<file path="src/rtl/qpu_exu_cwbck_arbt_if.sv">
// CRF writeback bundle: three requester channels into the arbiter and the registered CRF write out of it.
// master = requester/observer side, slave = arbiter side.
interface qpu_exu_cwbck_arbt_if #(
  parameter int XLEN    = 32,
  parameter int RFIDX_W = 5
);
  logic               alu_wbck_i_valid;
  logic               alu_wbck_i_ready;
  logic [XLEN-1:0]    alu_wbck_i_data;
  logic [RFIDX_W-1:0] alu_wbck_i_rdidx;

  logic               qc_wbck_i_valid;
  logic               qc_wbck_i_ready;
  logic [XLEN-1:0]    qc_wbck_i_data;
  logic [RFIDX_W-1:0] qc_wbck_i_rdidx;

  logic               longp_wbck_i_valid;
  logic               longp_wbck_i_ready;
  logic [XLEN-1:0]    longp_wbck_i_data;
  logic [RFIDX_W-1:0] longp_wbck_i_rdidx;

  logic               rf_wbck_ena;
  logic [RFIDX_W-1:0] rf_wbck_rdidx;
  logic [XLEN-1:0]    rf_wbck_wdat;
  logic [1:0]         rf_wbck_src;
  logic               longp_ret_o;

  modport master (
    output alu_wbck_i_valid, alu_wbck_i_data, alu_wbck_i_rdidx,
    output qc_wbck_i_valid, qc_wbck_i_data, qc_wbck_i_rdidx,
    output longp_wbck_i_valid, longp_wbck_i_data, longp_wbck_i_rdidx,
    input  alu_wbck_i_ready, qc_wbck_i_ready, longp_wbck_i_ready,
    input  rf_wbck_ena, rf_wbck_rdidx, rf_wbck_wdat, rf_wbck_src, longp_ret_o
  );

  modport slave (
    input  alu_wbck_i_valid, alu_wbck_i_data, alu_wbck_i_rdidx,
    input  qc_wbck_i_valid, qc_wbck_i_data, qc_wbck_i_rdidx,
    input  longp_wbck_i_valid, longp_wbck_i_data, longp_wbck_i_rdidx,
    output alu_wbck_i_ready, qc_wbck_i_ready, longp_wbck_i_ready,
    output rf_wbck_ena, rf_wbck_rdidx, rf_wbck_wdat, rf_wbck_src, longp_ret_o
  );
endinterface

</file>
<file path="src/rtl/qpu_exu_cwbck_arbt.sv">
// CRF write-port arbiter (ALU / qc / longp) with anti-starvation; QPU_CWBCK_ARBT_RR_EN selects round-robin base priority.
// Latency: 1 cycle from valid&ready to the registered CRF write and OITF retire pulse.
// Backpressure: ready is the combinational grant; the CRF never stalls, so one write per cycle.
module qpu_exu_cwbck_arbt #(
  parameter int XLEN       = 32,
  parameter int RFIDX_W    = 5,
  parameter int STARVE_MAX = 4
) (
  input logic                clk,
  input logic                rst_n,
  qpu_exu_cwbck_arbt_if.slave bus
);

  localparam logic [3:0] STARVE_LIM = 4'(STARVE_MAX);

  // Requester index: 0 = ALU, 1 = qc, 2 = longp (matches rf_wbck_src encoding)
  logic [2:0]         req_vld;
  logic [3:0]         starve_cnt [3];
  logic [2:0]         starved;
  logic [2:0]         cand;
  logic [2:0]         grant;
  logic               xfer;
  logic [1:0]         win_src;
  logic [XLEN-1:0]    win_data;
  logic [RFIDX_W-1:0] win_idx;

  logic               wb_ena_q;
  logic [RFIDX_W-1:0] wb_idx_q;
  logic [XLEN-1:0]    wb_dat_q;
  logic [1:0]         wb_src_q;
  logic               ret_q;

  assign req_vld = {bus.longp_wbck_i_valid, bus.qc_wbck_i_valid, bus.alu_wbck_i_valid};

  function automatic logic [2:0] pick3(input logic [2:0] c, input logic [1:0] a,
                                       input logic [1:0] b, input logic [1:0] d);
    logic [2:0] r;
    r = '0;
    if (c[a])      r[a] = 1'b1;
    else if (c[b]) r[b] = 1'b1;
    else if (c[d]) r[d] = 1'b1;
    return r;
  endfunction

`ifdef QPU_CWBCK_ARBT_RR_EN
  logic [1:0] last_ptr;
`endif

  always_comb begin
    for (int i = 0; i < 3; i++) begin
      starved[i] = req_vld[i] && (starve_cnt[i] == STARVE_LIM);
    end
    // Starved requesters shadow everyone else; the base order then picks among them
    cand = (|starved) ? starved : req_vld;
`ifdef QPU_CWBCK_ARBT_RR_EN
    unique case (last_ptr)
      2'd1:    grant = pick3(cand, 2'd0, 2'd2, 2'd1);
      2'd2:    grant = pick3(cand, 2'd1, 2'd0, 2'd2);
      default: grant = pick3(cand, 2'd2, 2'd1, 2'd0);
    endcase
`else
    grant = pick3(cand, 2'd2, 2'd1, 2'd0);
`endif
    if (!rst_n) grant = '0;
  end

  assign xfer = |grant;

  always_comb begin
    win_src  = 2'd0;
    win_data = bus.alu_wbck_i_data;
    win_idx  = bus.alu_wbck_i_rdidx;
    if (grant[2]) begin
      win_src  = 2'd2;
      win_data = bus.longp_wbck_i_data;
      win_idx  = bus.longp_wbck_i_rdidx;
    end else if (grant[1]) begin
      win_src  = 2'd1;
      win_data = bus.qc_wbck_i_data;
      win_idx  = bus.qc_wbck_i_rdidx;
    end
  end

  always_ff @(posedge clk) begin
    if (!rst_n) begin
      wb_ena_q <= 1'b0;
      wb_idx_q <= '0;
      wb_dat_q <= '0;
      wb_src_q <= 2'd0;
      ret_q    <= 1'b0;
      for (int i = 0; i < 3; i++) starve_cnt[i] <= 4'd0;
    end else begin
      // x0 writes consume the grant but never reach the register file
      wb_ena_q <= xfer && (win_idx != '0);
      ret_q    <= grant[2];
      if (xfer) begin
        wb_idx_q <= win_idx;
        wb_dat_q <= win_data;
        wb_src_q <= win_src;
      end
      for (int i = 0; i < 3; i++) begin
        if (!req_vld[i] || grant[i])        starve_cnt[i] <= 4'd0;
        else if (starve_cnt[i] != STARVE_LIM) starve_cnt[i] <= starve_cnt[i] + 4'd1;
      end
    end
  end

`ifdef QPU_CWBCK_ARBT_RR_EN
  // Pointer starts at ALU so longp leads the first rotation after reset
  always_ff @(posedge clk) begin
    if (!rst_n)    last_ptr <= 2'd0;
    else if (xfer) last_ptr <= win_src;
  end
`endif

  assign bus.alu_wbck_i_ready   = grant[0];
  assign bus.qc_wbck_i_ready    = grant[1];
  assign bus.longp_wbck_i_ready = grant[2];
  assign bus.rf_wbck_ena        = wb_ena_q;
  assign bus.rf_wbck_rdidx      = wb_idx_q;
  assign bus.rf_wbck_wdat       = wb_dat_q;
  assign bus.rf_wbck_src        = wb_src_q;
  assign bus.longp_ret_o        = ret_q;

endmodule
</file>
<file path="src/flat_wrapper.sv">
// flat-port wrapper written by rule: the top's interface ports become plain ports
module qpu_exu_cwbck_arbt_flat 
#(
  parameter int XLEN       = 32,
  parameter int RFIDX_W    = 5,
  parameter int STARVE_MAX = 4
)
  (clk, rst_n, bus_alu_wbck_i_valid, bus_alu_wbck_i_data, bus_alu_wbck_i_rdidx, bus_qc_wbck_i_valid, bus_qc_wbck_i_data, bus_qc_wbck_i_rdidx, bus_longp_wbck_i_valid, bus_longp_wbck_i_data, bus_longp_wbck_i_rdidx, bus_alu_wbck_i_ready, bus_qc_wbck_i_ready, bus_longp_wbck_i_ready, bus_rf_wbck_ena, bus_rf_wbck_rdidx, bus_rf_wbck_wdat, bus_rf_wbck_src, bus_longp_ret_o);
  qpu_exu_cwbck_arbt_if #(.XLEN(XLEN), .RFIDX_W(RFIDX_W)) bus_i ();
  input logic clk;
  input logic rst_n;
  input wire logic [$bits(bus_i.alu_wbck_i_valid)-1:0] bus_alu_wbck_i_valid;
  input wire logic [$bits(bus_i.alu_wbck_i_data)-1:0] bus_alu_wbck_i_data;
  input wire logic [$bits(bus_i.alu_wbck_i_rdidx)-1:0] bus_alu_wbck_i_rdidx;
  input wire logic [$bits(bus_i.qc_wbck_i_valid)-1:0] bus_qc_wbck_i_valid;
  input wire logic [$bits(bus_i.qc_wbck_i_data)-1:0] bus_qc_wbck_i_data;
  input wire logic [$bits(bus_i.qc_wbck_i_rdidx)-1:0] bus_qc_wbck_i_rdidx;
  input wire logic [$bits(bus_i.longp_wbck_i_valid)-1:0] bus_longp_wbck_i_valid;
  input wire logic [$bits(bus_i.longp_wbck_i_data)-1:0] bus_longp_wbck_i_data;
  input wire logic [$bits(bus_i.longp_wbck_i_rdidx)-1:0] bus_longp_wbck_i_rdidx;
  output wire logic [$bits(bus_i.alu_wbck_i_ready)-1:0] bus_alu_wbck_i_ready;
  output wire logic [$bits(bus_i.qc_wbck_i_ready)-1:0] bus_qc_wbck_i_ready;
  output wire logic [$bits(bus_i.longp_wbck_i_ready)-1:0] bus_longp_wbck_i_ready;
  output wire logic [$bits(bus_i.rf_wbck_ena)-1:0] bus_rf_wbck_ena;
  output wire logic [$bits(bus_i.rf_wbck_rdidx)-1:0] bus_rf_wbck_rdidx;
  output wire logic [$bits(bus_i.rf_wbck_wdat)-1:0] bus_rf_wbck_wdat;
  output wire logic [$bits(bus_i.rf_wbck_src)-1:0] bus_rf_wbck_src;
  output wire logic [$bits(bus_i.longp_ret_o)-1:0] bus_longp_ret_o;
  assign bus_i.alu_wbck_i_valid = bus_alu_wbck_i_valid;
  assign bus_i.alu_wbck_i_data = bus_alu_wbck_i_data;
  assign bus_i.alu_wbck_i_rdidx = bus_alu_wbck_i_rdidx;
  assign bus_i.qc_wbck_i_valid = bus_qc_wbck_i_valid;
  assign bus_i.qc_wbck_i_data = bus_qc_wbck_i_data;
  assign bus_i.qc_wbck_i_rdidx = bus_qc_wbck_i_rdidx;
  assign bus_i.longp_wbck_i_valid = bus_longp_wbck_i_valid;
  assign bus_i.longp_wbck_i_data = bus_longp_wbck_i_data;
  assign bus_i.longp_wbck_i_rdidx = bus_longp_wbck_i_rdidx;
  assign bus_alu_wbck_i_ready = bus_i.alu_wbck_i_ready;
  assign bus_qc_wbck_i_ready = bus_i.qc_wbck_i_ready;
  assign bus_longp_wbck_i_ready = bus_i.longp_wbck_i_ready;
  assign bus_rf_wbck_ena = bus_i.rf_wbck_ena;
  assign bus_rf_wbck_rdidx = bus_i.rf_wbck_rdidx;
  assign bus_rf_wbck_wdat = bus_i.rf_wbck_wdat;
  assign bus_rf_wbck_src = bus_i.rf_wbck_src;
  assign bus_longp_ret_o = bus_i.longp_ret_o;
  qpu_exu_cwbck_arbt #(.XLEN(XLEN), .RFIDX_W(RFIDX_W), .STARVE_MAX(STARVE_MAX)) u_core (.clk(clk), .rst_n(rst_n), .bus(bus_i));
endmodule
</file>
<file path="config.mk">
export PLATFORM = ihp-sg13g2
export DESIGN_NAME = qpu_exu_cwbck_arbt_flat
export DESIGN_NICKNAME = d
export VERILOG_FILES = /design/src/rtl/qpu_exu_cwbck_arbt_if.sv /design/src/rtl/qpu_exu_cwbck_arbt.sv /design/src/flat_wrapper.sv
export SDC_FILE = /design/constraint.sdc
export NUM_CORES = 1
export LEC_CHECK = 0
export BUFFER_PORTS_ARGS = -buffer_cell sg13g2_buf_2
export CORE_MARGIN = 20
export CORE_UTILIZATION = 48
export CTS_BUF_LIST = sg13g2_buf_16
export DETAILED_ROUTE_END_ITERATION = 16
export PLACE_DENSITY = 0.83
export SLEW_MARGIN = 20
export SYNTH_ARGS = -nofsm -noshare
export SYNTH_HDL_FRONTEND = slang
export SYNTH_SLANG_ARGS = --single-unit
</file>
<file path="constraint.sdc">
create_clock -name clk -period 1.7 [get_ports clk]
set_input_delay 0.17 -clock clk [delete_from_list [all_inputs] [get_ports clk]]
set_output_delay 0.17 -clock clk [all_outputs]
set_load 0.01 [all_outputs]
</file>
<file path="ihp-sg13g2_excerpts/config.mk">
# Some lines of ihp-sg13g2/config.mk
# A value set with ?= is a default, which the design's own settings replace.
export DONT_USE_CELLS += \
sg13g2_lgcp_1 \
sg13g2_sighold \
sg13g2_slgcp_1 \
sg13g2_dfrbp_2
export IO_PLACER_V ?= Metal2
export IO_PLACER_H ?= Metal3
export CORE_MARGIN ?= 17.5
export PLACE_DENSITY ?= 0.65
export MIN_ROUTING_LAYER    ?= Metal2
export MAX_ROUTING_LAYER    ?= Metal5
</file>
<file path="ihp-sg13g2_excerpts/tech.lef">
# Some lines of ihp-sg13g2/lef/sg13g2_tech.lef
LAYER Metal1
  TYPE ROUTING ;
  DIRECTION HORIZONTAL ;
  PITCH 0.42 ;
  WIDTH 0.16 ;
END Metal1
LAYER Metal2
  TYPE ROUTING ;
  DIRECTION VERTICAL ;
  PITCH 0.48 ;
  WIDTH 0.20 ;
END Metal2
LAYER Metal3
  TYPE ROUTING ;
  DIRECTION HORIZONTAL ;
  PITCH 0.42 ;
  WIDTH 0.20 ;
END Metal3
LAYER Metal4
  TYPE ROUTING ;
  DIRECTION VERTICAL ;
  PITCH 0.48 ;
  WIDTH 0.20 ;
END Metal4
LAYER Metal5
  TYPE ROUTING ;
  DIRECTION HORIZONTAL ;
  PITCH 0.42 ;
  WIDTH 0.20 ;
END Metal5
# Some lines of ihp-sg13g2/lef/sg13g2_stdcell.lef
SITE CoreSite
  CLASS CORE ;
  SIZE 0.48 BY 3.78 ;
END CoreSite
</file>
<file path="ihp-sg13g2_excerpts/setRC.tcl">
# Some lines of ihp-sg13g2/setRC.tcl
# kohm/um and pF/um, for estimates until the routed wires are extracted.
set_layer_rc -layer Metal2 -resistance 2.53519E-03 -capacitance 1.69121E-04
set_layer_rc -layer Metal3 -resistance 1.54329E-03 -capacitance 1.82832E-04
set_layer_rc -layer Metal4 -resistance 6.31424E-04 -capacitance 1.66454E-04
set_layer_rc -layer Metal5 -resistance 6.84051E-04 -capacitance 8.57431E-05
set_wire_rc -signal -resistance 2.07259E-03 -capacitance 1.73072E-04
set_wire_rc -clock -resistance 2.48603E-03 -capacitance 1.44812E-04
</file>
<file path="ihp-sg13g2_excerpts/cells.lib">
/* Parts of the Liberty data used for synthesis and timing (excerpt, values as in the source). It
   holds, for a selection of cell families, the type with the most instances after synthesis of the
   first run. It also covers part of the worst setup path after layout of the first run. Delay
   tables are given for some arcs of that path, cut to the rows and columns near its slews and
   loads. Where several tables fit an arc's edges, the slowest sets its delay; tables that set no
   delay on this path are left out. Further tables are examples, with their first few index points
   only. Everything else is left out. */
/* ihp-sg13g2/lib/sg13g2_stdcell_typ_1p20V_25C.lib */
library (sg13g2_stdcell_typ_1p20V_25C) {
  delay_model : table_lookup;
  capacitive_load_unit (1,pf);
  leakage_power_unit : "1pW";
  time_unit : "1ns";
  voltage_unit : "1V";
  nom_temperature : 25;
  nom_voltage : 1.2;
  operating_conditions (sg13g2_stdcell_typ_1p20V_25C) {
    process : 1;
    temperature : 25;
    voltage : 1.2;
  }
  lu_table_template (TIMING_DELAY_7x7ds1) {
    variable_1 : input_net_transition;
    variable_2 : total_output_net_capacitance;
  }
  power_lut_template (passive_POWER_7x1ds1) {
    variable_1 : input_transition_time;
  }
  cell (sg13g2_a21o_2) {
    area : 14.5152;
    pin (X) {
      direction : "output";
      function : "((A1*A2)+B1)";
      timing () {
        related_pin : "A1";
        timing_sense : positive_unate;
        timing_type : combinational;
        when : "!B1";
        cell_fall (TIMING_DELAY_7x7ds1) {
          index_1 ("0.0186, 0.0966");
          index_2 ("0.001, 0.0468");
          values ( \
            "0.116168, 0.192407", \
            "0.146876, 0.22352" \
          );
        }
      }
    }
    pin (A1) {
      direction : "input";
      capacitance : 0.00289873;
    }
    pin (A2) {
      direction : "input";
      capacitance : 0.00289238;
    }
    pin (B1) {
      direction : "input";
      capacitance : 0.00274853;
    }
  }
  cell (sg13g2_a22oi_1) {
    area : 10.8486;
    cell_leakage_power : 138.865;
    pin (Y) {
      direction : "output";
      function : "!((A1*A2)+(B1*B2))";
    }
    pin (A1) {
      direction : "input";
      capacitance : 0.00310361;
    }
    pin (A2) {
      direction : "input";
      capacitance : 0.00309569;
    }
    pin (B1) {
      direction : "input";
      capacitance : 0.00303787;
    }
    pin (B2) {
      direction : "input";
      capacitance : 0.00301539;
    }
  }
  cell (sg13g2_and2_1) {
    area : 9.072;
    cell_leakage_power : 137.61;
    pin (X) {
      direction : "output";
      function : "(A*B)";
      timing () {
        related_pin : "B";
        timing_sense : positive_unate;
        timing_type : combinational;
        cell_fall (TIMING_DELAY_7x7ds1) {
          index_1 ("0.0186, 0.0966");
          index_2 ("0.001, 0.0234, 0.039");
          values ( \
            "0.0614448, 0.117965, 0.153018", \
            "0.0973659, 0.155017, 0.190214" \
          );
        }
      }
    }
    pin (A) {
      direction : "input";
      capacitance : 0.00254256;
    }
    pin (B) {
      direction : "input";
      capacitance : 0.00253612;
    }
  }
  cell (sg13g2_buf_1) {
    area : 7.2576;
    pin (X) {
      direction : "output";
      function : "A";
      timing () {
        related_pin : "A";
        timing_sense : positive_unate;
        timing_type : combinational;
        cell_fall (TIMING_DELAY_7x7ds1) {
          index_1 ("0.0186, 0.0966, 0.174");
          index_2 ("0.001, 0.0234");
          values ( \
            "0.0526983, 0.107891", \
            "0.0854813, 0.142136", \
            "0.105421, 0.163464" \
          );
        }
      }
    }
    pin (A) {
      direction : "input";
      capacitance : 0.00226339;
    }
  }
  cell (sg13g2_buf_2) {
    area : 9.072;
    pin (X) {
      direction : "output";
      function : "A";
      timing () {
        related_pin : "A";
        timing_sense : positive_unate;
        timing_type : combinational;
        cell_fall (TIMING_DELAY_7x7ds1) {
          index_1 ("0.0186, 0.0966");
          index_2 ("0.001, 0.0468, 0.078");
          values ( \
            "0.0610477, 0.122568, 0.157706", \
            "0.0973287, 0.160149, 0.195372" \
          );
        }
      }
    }
    pin (A) {
      direction : "input";
      capacitance : 0.00261926;
    }
  }
  cell (sg13g2_dfrbpq_1) {
    area : 48.9888;
    cell_leakage_power : 510.516;
    pin (Q) {
      direction : "output";
      function : "IQ";
      timing () {
        related_pin : "CLK";
        timing_sense : non_unate;
        timing_type : rising_edge;
        cell_fall (TIMING_DELAY_7x7ds1) {
          index_1 ("0.0186, 0.0966");
          index_2 ("0.001, 0.0234");
          values ( \
            "0.154285, 0.209118", \
            "0.191894, 0.246853" \
          );
        }
      }
    }
    pin (CLK) {
      direction : "input";
      capacitance : 0.00276968;
      internal_power () {
        rise_power (passive_POWER_7x1ds1) {
          index_1 ("0.0186, 0.0966");
          values ( \
            "0.0110468, 0.0106605" \
          );
        }
      }
    }
    pin (D) {
      direction : "input";
      capacitance : 0.00141962;
    }
    pin (RESET_B) {
      direction : "input";
      capacitance : 0.00508666;
    }
    ff (IQ,IQN) {
      clear : "RESET_B'";
      clocked_on : "CLK";
      next_state : "D";
    }
  }
  cell (sg13g2_nand2b_1) {
    area : 9.072;
    pin (Y) {
      direction : "output";
      function : "!(!A_N*B)";
      timing () {
        related_pin : "A_N";
        timing_sense : positive_unate;
        timing_type : combinational;
        cell_fall (TIMING_DELAY_7x7ds1) {
          index_1 ("0.0186, 0.0966");
          index_2 ("0.001, 0.0234");
          values ( \
            "0.0626503, 0.158686", \
            "0.0948581, 0.191487" \
          );
        }
      }
    }
    pin (A_N) {
      direction : "input";
      capacitance : 0.00224218;
    }
    pin (B) {
      direction : "input";
      capacitance : 0.00302537;
    }
  }
  cell (sg13g2_o21ai_1) {
    area : 9.072;
    cell_leakage_power : 126.64;
    pin (Y) {
      direction : "output";
      function : "!((A1+A2)*B1)";
    }
    pin (A1) {
      direction : "input";
      capacitance : 0.00337155;
    }
    pin (A2) {
      direction : "input";
      capacitance : 0.0033406;
    }
    pin (B1) {
      direction : "input";
      capacitance : 0.00320963;
    }
  }
  cell (sg13g2_or4_1) {
    area : 14.5152;
    pin (X) {
      direction : "output";
      function : "(A+B+C+D)";
      timing () {
        related_pin : "D";
        timing_sense : positive_unate;
        timing_type : combinational;
        cell_fall (TIMING_DELAY_7x7ds1) {
          index_1 ("0.0186, 0.0966");
          index_2 ("0.001, 0.0234, 0.039");
          values ( \
            "0.140717, 0.227439, 0.269335", \
            "0.166576, 0.253652, 0.295168" \
          );
        }
      }
    }
    pin (A) {
      direction : "input";
      capacitance : 0.00258785;
    }
    pin (B) {
      direction : "input";
      capacitance : 0.00249715;
    }
    pin (C) {
      direction : "input";
      capacitance : 0.00246439;
    }
    pin (D) {
      direction : "input";
      capacitance : 0.00238229;
    }
  }
}
</file>
After elaboration in Yosys (flattened, before gate mapping):

Memories as Yosys holds them, arrays and structs flattened.
Cells that the tools add are included.

* register bits after elaboration: 41
* memory bits (writable): 12
* ROM bits: 0
* latch bits: 0
* memories: 1

* $lt $le $gt $ge: 0
* $mul: 0
* shifts and indexed selects: 0
* div/mod/pow operators: 0
* mux-type cells: 41
* equal/unequal tests: 6
* bitwise gates (word level): 6
* reductions and logical operators: 13
* $add $sub $neg: 3

Memories
* u_core.starve_cnt: depth 3, bits a word 4, rd ports 3, clocked after memory_dff 0, wr ports 3, line qpu_exu_cwbck_arbt.sv:18 `logic [3:0] starve_cnt [3];`

Operator list (count)
* $mux 32: 2
* $mux 1: 27
* $mux 4: 6
* $add 4x1->4 const B: 3
* $eq 4x3->1 const B: 3
* $ne 4x3->1 const B: 3
* $mux 5: 2
* $mux 3: 2
* $or 1x1->1: 6
* $reduce_or 3->1: 2
* $reduce_bool 5->1: 1
* $logic_and 1x1->1: 4
* $mux 2: 2
* $logic_not 1->1: 3
* $logic_or 1x1->1: 3

Longest topological paths before layout:

Gate-level depths: netlist of the first run.
An unclocked memory read counts as a cell.

* depth after elaboration: 15
* mapped depth: 10
* gate-level depth less buffers: 6

Worst setup path before layout of the first run:

OpenSTA, ideal clock, no wires.

* path kind: register to output
* from: mem u_core.starve_cnt[0][1]
* to: out bus_alu_wbck_i_ready
* cell stages (with the launch flop): 11
* arrival: 1.208 ns
* slack: 0.322 ns
* required time: 1.530 ns
* cell sequence: dfrbpq_1 -> nand2b_1 -> or4_1 -> a21o_1 -> buf_4 -> and2_1 -> buf_4 -> or2_1 -> buf_4 -> buf_8 -> nor2_1

RTL lines
* start, declared: line qpu_exu_cwbck_arbt.sv:18
* end, declared: line flat_wrapper.sv:21 `output wire logic [$bits(bus_i.alu_wbck_i_ready)-1:0] bus_alu_wbck_i_ready;`

Cells and area after synthesis of the first run, for the excerpt's cell types:

Cells by type
* a22oi_1: count 65, area of all instances 705.2 um^2
* dfrbpq_1: count 53, area of all instances 2596.4 um^2
* o21ai_1: count 43, area of all instances 390.1 um^2
* and2_1: count 37, area of all instances 335.7 um^2
* buf_1: count 19, area of all instances 137.9 um^2
* nand2b_1: count 3, area of all instances 27.2 um^2
* or4_1: count 1, area of all instances 14.5 um^2
* buf_2: count 1, area of all instances 9.1 um^2
* other types (17): count 89, area of all instances 943.5 um^2
* all cells: count 311, area of all instances 5159.5 um^2

Slew, load and delay along the final worst setup path of the first run:

Extracted parasitics: loads include the wires, and delays are computed at the effective capacitance, not at the whole load.

* path kind: register to output
* clock arrival at the launching flip-flop: 0.1595 ns

Arc by arc
* dfrbpq_1: timing arc CLK->Q, edges rise->fall, wire delay to the input 0.0000 ns, input transition 0.0231 ns, fanout 4, output load 0.0186 pF, cell delay 0.1995 ns, arrival at the output 0.3590 ns
* nand2b_1: timing arc A_N->Y, edges fall->fall, wire delay to the input 0.0002 ns, input transition 0.0650 ns, fanout 3, output load 0.0119 pF, cell delay 0.1286 ns, arrival at the output 0.4878 ns
* or4_1: timing arc D->X, edges fall->fall, wire delay to the input 0.0001 ns, input transition 0.0840 ns, fanout 4, output load 0.0167 pF, cell delay 0.2234 ns, arrival at the output 0.7114 ns
* a21o_2: timing arc A1->X, edges fall->fall, wire delay to the input 0.0001 ns, input transition 0.0874 ns, fanout 7, output load 0.0294 pF, cell delay 0.1904 ns, arrival at the output 0.9019 ns
* and2_1: timing arc B->X, edges fall->fall, wire delay to the input 0.0003 ns, input transition 0.0708 ns, fanout 2, output load 0.0061 pF, cell delay 0.0984 ns, arrival at the output 1.0006 ns
* buf_2: timing arc A->X, edges fall->fall, wire delay to the input 0.0000 ns, input transition 0.0302 ns, fanout 8, output load 0.0468 pF, cell delay 0.1275 ns, arrival at the output 1.1281 ns
* buf_8: timing arc A->X, edges fall->fall, wire delay to the input 0.0010 ns, input transition 0.0808 ns, fanout 6, output load 0.0290 pF, cell delay 0.1025 ns, arrival at the output 1.2317 ns
* buf_1: timing arc A->X, edges fall->fall, wire delay to the input 0.0006 ns, input transition 0.0278 ns, fanout 4, output load 0.0157 pF, cell delay 0.0929 ns, arrival at the output 1.3252 ns
* buf_2: timing arc A->X, edges fall->fall, wire delay to the input 0.0001 ns, input transition 0.0570 ns, fanout 1, output load 0.0128 pF, cell delay 0.0949 ns, arrival at the output 1.4201 ns

* arrival: 1.4203 ns
* required time: 1.5300 ns
* slack: 0.1097 ns

==> flow_summary_export.csv, run 1 <==
group,metric,value,unit
placement,dp.cells,533,
cts,path_clk_slew,20,ps
route,wl_metal2,8360,um
route,wire_per_inst,26.6,um
route,dr.pass1.iters,4,
route,metal3_length,5710,um
cts,cts_sinks,53,
cts,cts_tree,"built",
route,dr_wl_metal4,434,um
worst_setup_path,path_cells,"nand2b_1, or4_1, a21o_2, and2_1, buf_2, buf_8, buf_1, buf_2",
global_routing,antenna_found_initial,0,
global_routing,overflow,0,
floorplanning,initial_utilization,50.9,%
floorplanning,taps,0,
cts,cts_setup_buffers,0,
route,ant_nets,0,
route,drc,0,
worst_setup_path,crit_top_cell,"buf_2",
route,routed-via-count,3034,
route,wirelength,14500,um
logic_synthesis,yosys_warnings,1,
worst_setup_path,cp.required,1530,ps
cells_and_area,fin_cells,545,
worst_setup_path,r2r-start,"u_core.starve_cnt[0][1]",
timing,relSlewSlack,89.9,%
worst_setup_path,cp_max_fo,8,
power,p_leak,216,nW
timing,drv_fanout,0,
power,powerDensity,445,nW/um^2
logic_synthesis,synth_seq_cells,53,
timing,rsz0062_at_grt,"yes",
cts,numCtsBuffers,9,
placement,gp_congestion,0.598,
logic_synthesis,yosys-top-cells-count,"a22oi_1, dfrbpq_1, o21ai_1, and2_1, buf_1",
global_routing,grt_usage,9.52,%
placement,place_area,7020,sq um
timing,fin_crit,1590,ps
floorplanning,die_area,20600,sq um
cells_and_area,area_growth,44.2,%
route,drt_iter0_drc,147,
timing,max_freq,629,MHz
global_routing,grt_pass1_vias,3103,
logic_synthesis,syn_area,5160,sq um
placement,portBuffers,159,
cts,insertion_delay,160,ps
global_routing,grt_pass1_wl,21400,um
cells_and_area,diodes,0,
cts,htreeDepth,3,
placement,dp_hpwl,12300,um
worst_setup_path,cp.arrival,1420,ps
worst_setup_path,cp-start-kind,"register",
timing,setup-tns-final,0,ps
timing,maxSlewViolCount,0,
cts,clock_path_buffers,2,
outcome,status,"finished, final reports clean",
logic_synthesis,ys_seq_area_share,50.3,%
timing,fin_crit_sh,93.5,%
logic_synthesis,postSynthCellCount,311,
job,maxCapViolCount,0,
logic_synthesis,synth_largest_area_cell,"dfrbpq_1",
floorplanning,die_x,144,um
logic_synthesis,yosys_most_used_dff,"dfrbpq_1",
logic_synthesis,netlist_top_cells_area,"dfrbpq_1, a22oi_1, o21ai_1",
power,irDropWorstVdd,10.1,mV
cells_and_area,final_area,7440,sq um
timing,worst_slew_pin_slew,254,ps
hold_path,min_from,"bus_longp_wbck_i_data[22]",
floorplanning,core,10100,sq um
route,viasPerCell,5.57,
logic_synthesis,synth_top_area_share,50.3,%
floorplanning,die_h,144,um
cts,cts_hold_buffers,0,
worst_setup_path,endpoint_kind,"output port",
timing,setup_viol,0,
floorplanning,rows,26,
cts,cts_root_buffer,"buf_16",
worst_setup_path,critPathMaxStageDelay,220,ps
logic_synthesis,ys_types,25,
worst_setup_path,crit_path_start,"u_core.starve_cnt[0][1]",
timing,finalHoldViolCount,0,
cells_and_area,fin_util,73.4,%
cells_and_area,drive_above_1_share,32.1,%
logic_synthesis,synth.most_common_cell,"a22oi_1",
hold_path,holdCritPathClass,"input pin to register",
cells_and_area,fin_nets,660,
floorplanning,boundaryPins,160,
timing,worst_clock_skew,1.59,ps
global_routing,grt_max_degree,9,
worst_setup_path,crit_type,"register to output port",
logic_synthesis,syn_avg_cell_area,16.6,sq um
worst_setup_path,crit_path_top_delay_cell,"or4_1",
[critical path, delay by kind of cell, from the launching register on]
kind | cells | cell delay (ps)
AOI/OAI and AO/OA | 1 | 190
DFF | 1 | 200
buffers and inverters | 4 | 410
and+or+nand+nor | 3 | 450
[placed cells by master, fill, tap and decap left out]
master      n
buf_2     162
a22oi_1    65
dfrbpq_1   53
tiehi      53
o21ai_1    43
and2_1     37
buf_1      32
inv_1      15
nor2_1      9
nand3_1     9
buf_16      9
nor4_1      7
nand2_1     7
nor3_1      7
a21o_1      7
a21oi_1     5
mux2_1      5
xnor2_1     5
xor2_1      4
nand2b_1    3
or2_1       2
or4_1       1
nand4_1     1
nor4_2      1
a21o_2      1
buf_4       1
buf_8       1
[per-layer routing]
metal	global-route usage, %	share of wire [%]	up-vias
Metal1	-	-	1597
Metal2	26.0	58	1344
Metal3	13.5	39	93
Metal4	0.183	3.0	0
Metal5	0	0	-
[area by class of cell]
type	count	area, sq um
Clock inverter	3	16.3
Fill cell	494	2700
Inverter	12	65.3
Timing Repair Buffer	196	1740
Sequential cell	53	2600
Clock buffer	9	408
Tie cell	53	385
Multi-Input combinational cell	219	2230
[flip-flops by register name, indices dropped and copies added, names as in the netlist]
register and cells:
u_core.bus.rf_wbck_src 2, u_core.bus.rf_wbck_rdidx 5, u_core.bus.longp_ret_o 1, u_core.starve_cnt 12
u_core.bus.rf_wbck_wdat 32, u_core.bus.rf_wbck_ena 1
[kinds of logic (layout without fill, tap and decap cells)]
kind of cell / count (synthesis) / after routing / synth area share, %
AOI/OAI and AO/OA: 121 / 121 / 24.1
xor gates and xnor gates: 9 / 9 / 2.53
buffers and inverters: 38 / 220 / 6.33
DFF: 53 / 53 / 50.3
muxes: 5 / 5 / 1.76
other: 1 / 53 / 0.141
and+or+nand+nor: 84 / 84 / 14.8
[power by group]
group,switching (mW),internal (mW)
clock network,0.356,0.774
logic,0.183,0.184
registers,0.0298,1.79
total,0.569,2.75
[worst paths after layout]
path	slack [ps]	to	cells past startpoint
max	110	bus_longp_wbck_i_ready	8
min	220	u_core.bus.rf_wbck_wdat[22]	3
max reg2reg	200	u_core.bus.rf_wbck_wdat[1]	8
min reg2reg	310	u_core.bus.rf_wbck_src[1]	1
[per-stage QoR]
| stage | hold WS [ps] | total power [mW] | setup WS [ps] |
|---|---|---|---|
| after floorplan | 287 | 1.99 | 322 |
| after global placement | 306 | 2.18 | 275 |
| after detailed placement | 307 | 2.19 | 181 |
| after CTS | 206 | 3.33 | 84.5 |
| after global routing | 210 | 3.41 | -9.45 |
| final | 217 | 3.31 | 110 |
[what timing repair did]
item	in CTS	in global routing
endpoints found under the setup margin	0	3
hold endpoints to repair	0	0
gates resized for setup	0	2
Note: power is estimated with default switching activity, not from simulation.
==> run 2, diff against run 1 <==
--- a/config.mk
+++ b/config.mk
@@ -7,10 +7,10 @@
 export LEC_CHECK = 0
 export BUFFER_PORTS_ARGS = -buffer_cell sg13g2_buf_2
 export CORE_MARGIN = 20
-export CORE_UTILIZATION = 48
+export CORE_UTILIZATION = 50
 export CTS_BUF_LIST = sg13g2_buf_16
 export DETAILED_ROUTE_END_ITERATION = 16
-export PLACE_DENSITY = 0.83
+export PLACE_DENSITY = 0.86
 export SLEW_MARGIN = 20
 export SYNTH_ARGS = -nofsm -noshare
 export SYNTH_HDL_FRONTEND = slang
==> constraint.sdc (replaced) <==
create_clock -name clk -period 1.9 [get_ports clk]
set_input_delay 0.19 -clock clk [delete_from_list [all_inputs] [get_ports clk]]
set_output_delay 0.19 -clock clk [all_outputs]
set_load 0.01 [all_outputs]
==> run 2 against run 1 <==
Effect of this change: combinational power fell by 10%; first-iteration DRC count increased by 55%; critical endpoint is now bus_alu_wbck_i_ready; via count rose by 1.4%; final cell count shrank 0.73%.
==> flow_summary_export.csv, run 2 (same netlist as run 1, synthesis figures left out) <==
group,metric,value,unit
route,dr.pass1.iters,4,
floorplanning,rows,26,
cts,insertion_delay,160,ps
global_routing,grt_pass1_wl,21300,um
floorplanning,taps,0,
route,wl_metal2,7730,um
worst_setup_path,critPathMaxStageDelay,220,ps
global_routing,grt_usage,9.84,%
worst_setup_path,crit_type,"register to output port",
outcome,status,"finished, final reports clean",
cts,cts_hold_buffers,0,
power,p_leak,209,nW
route,drt_iter0_drc,228,
job,maxCapViolCount,0,
route,dr_wl_metal4,804,um
timing,drv_fanout,0,
cts,numCtsBuffers,9,
timing,worst_slew_pin_slew,308,ps
worst_setup_path,path_cells,"nand2b_1, or4_1, a21o_1, and2_1, or2_1, nor2_1, buf_2",
timing,maxSlewViolCount,0,
route,viasPerCell,5.69,
placement,place_area,6990,sq um
placement,place_ws,313,ps
worst_setup_path,crit_path_top_delay_cell,"or4_1",
cts,cts_sinks,53,
timing,setup-tns-final,0,ps
power,irDropWorstVdd,4.28,mV
worst_setup_path,cp_max_fo,8,
timing,setup_slack,251,ps
cells_and_area,diodes,0,
floorplanning,die_area,20100,sq um
floorplanning,die_x,142,um
cells_and_area,final_common_cell,"buf_2",
placement,gp_congestion,0.627,
cts,cts_tree,"built",
cts,path_clk_slew,20,ps
cells_and_area,largest_register_ffs,32,
worst_setup_path,cp.required,1710,ps
global_routing,grt_pass1_vias,3127,
timing,max_freq,606,MHz
placement,portBuffers,159,
cts,cts_root_buffer,"buf_16",
cts,cts_setup_buffers,0,
hold_path,holdCritPathClass,"input pin to register",
cells_and_area,fillers,464,
route,ant_nets,0,
timing,rsz0062_at_grt,"no",
cells_and_area,final_cell_mix,"buf_2, a22oi_1, dfrbpq_1, tiehi, o21ai_1",
cells_and_area,fin_nets,656,
cells_and_area,drive_above_1_share,32.3,%
power,powerDensity,399,nW/um^2
floorplanning,boundaryPins,160,
cts,htreeDepth,3,
timing,worst_clock_skew,3.43,ps
cells_and_area,final_area,7410,sq um
cells_and_area,area_growth,43.6,%
global_routing,antenna_found_initial,0,
route,metal3_length,5990,um
timing,fin_crit_sh,86.8,%
worst_setup_path,cp-start-kind,"register",
worst_setup_path,endpoint_kind,"output port",
floorplanning,die_h,142,um
route,wire_per_inst,26.8,um
timing,fin_crit,1650,ps
floorplanning,initial_utilization,51.9,%
timing,relSlewSlack,87.7,%
route,routed-via-count,3076,
placement,dp_hpwl,12200,um
global_routing,overflow,0,
global_routing,grt_max_degree,9,
timing,setup_viol,0,
timing,finalHoldViolCount,0,
worst_setup_path,cp.arrival,1460,ps
route,drc,0,
power,total_power,2.95,mW
floorplanning,core,9950,sq um
cts,clock_path_buffers,2,
cts,cts_resized,0,
route,wirelength,14500,um
-- run 2: per-stage QoR --
step                hold WS [ps]  std cells  util (%)
floorplan                    293        363         -
finish                       237        541      74.4
global route                 237        541      74.4
CTS                          224        541      74.4
detailed placement           303        529      70.2
global placement             299        529      70.2
-- run 2: worst paths after layout --
path | start | to | slack (ps) | depth (start not counted)
worst max-delay path | u_core.starve_cnt[0][1] | bus_alu_wbck_i_ready | 250 | 7
worst min-delay path | bus_longp_wbck_i_data[2] | u_core.bus.rf_wbck_wdat[2] | 240 | 3
worst max register to register | u_core.starve_cnt[2][0] | u_core.bus.rf_wbck_wdat[11] | 290 | 7
worst min register to register | u_core.bus.rf_wbck_src[1] | u_core.bus.rf_wbck_src[1] | 310 | 1
-- run 2: area by class of cell --
type | instances | area (sq um) | area share [%]
sequential | 53 | 2600 | 35.0
tie | 53 | 385 | 5.19
inverter | 12 | 65.3 | 0.881
clock buffer | 9 | 408 | 5.51
clock inverter | 3 | 16.3 | 0.220
multi-input combinational | 219 | 2230 | 30.1
timing repair buffer | 192 | 1710 | 23.0
-- run 2: metal layers --
layer | global-route usage, % | up-vias | part of all wire (%)
Metal1 | - | 1584 | -
Metal2 | 26.3 | 1379 | 53
Metal3 | 14.6 | 113 | 41
Metal4 | 0 | 0 | 5.5
Metal5 | 0 | - | 0
-- run 2: power by group --
| group | total, mW | internal, mW | switching [mW] |
|---|---|---|---|
| combinational | 0.329 | 0.163 | 0.166 |
| sequential | 1.63 | 1.60 | 0.0262 |
| clock | 1.00 | 0.693 | 0.307 |
| total | 2.95 | 2.45 | 0.499 |
-- run 2: worst max-delay path: cells and delay by family, from the launching register on --
kind / cells / cell delay, ps
simple gates: 5 / 790
flops: 1 / 190
buf+inv: 1 / 110
compound gates: 1 / 200
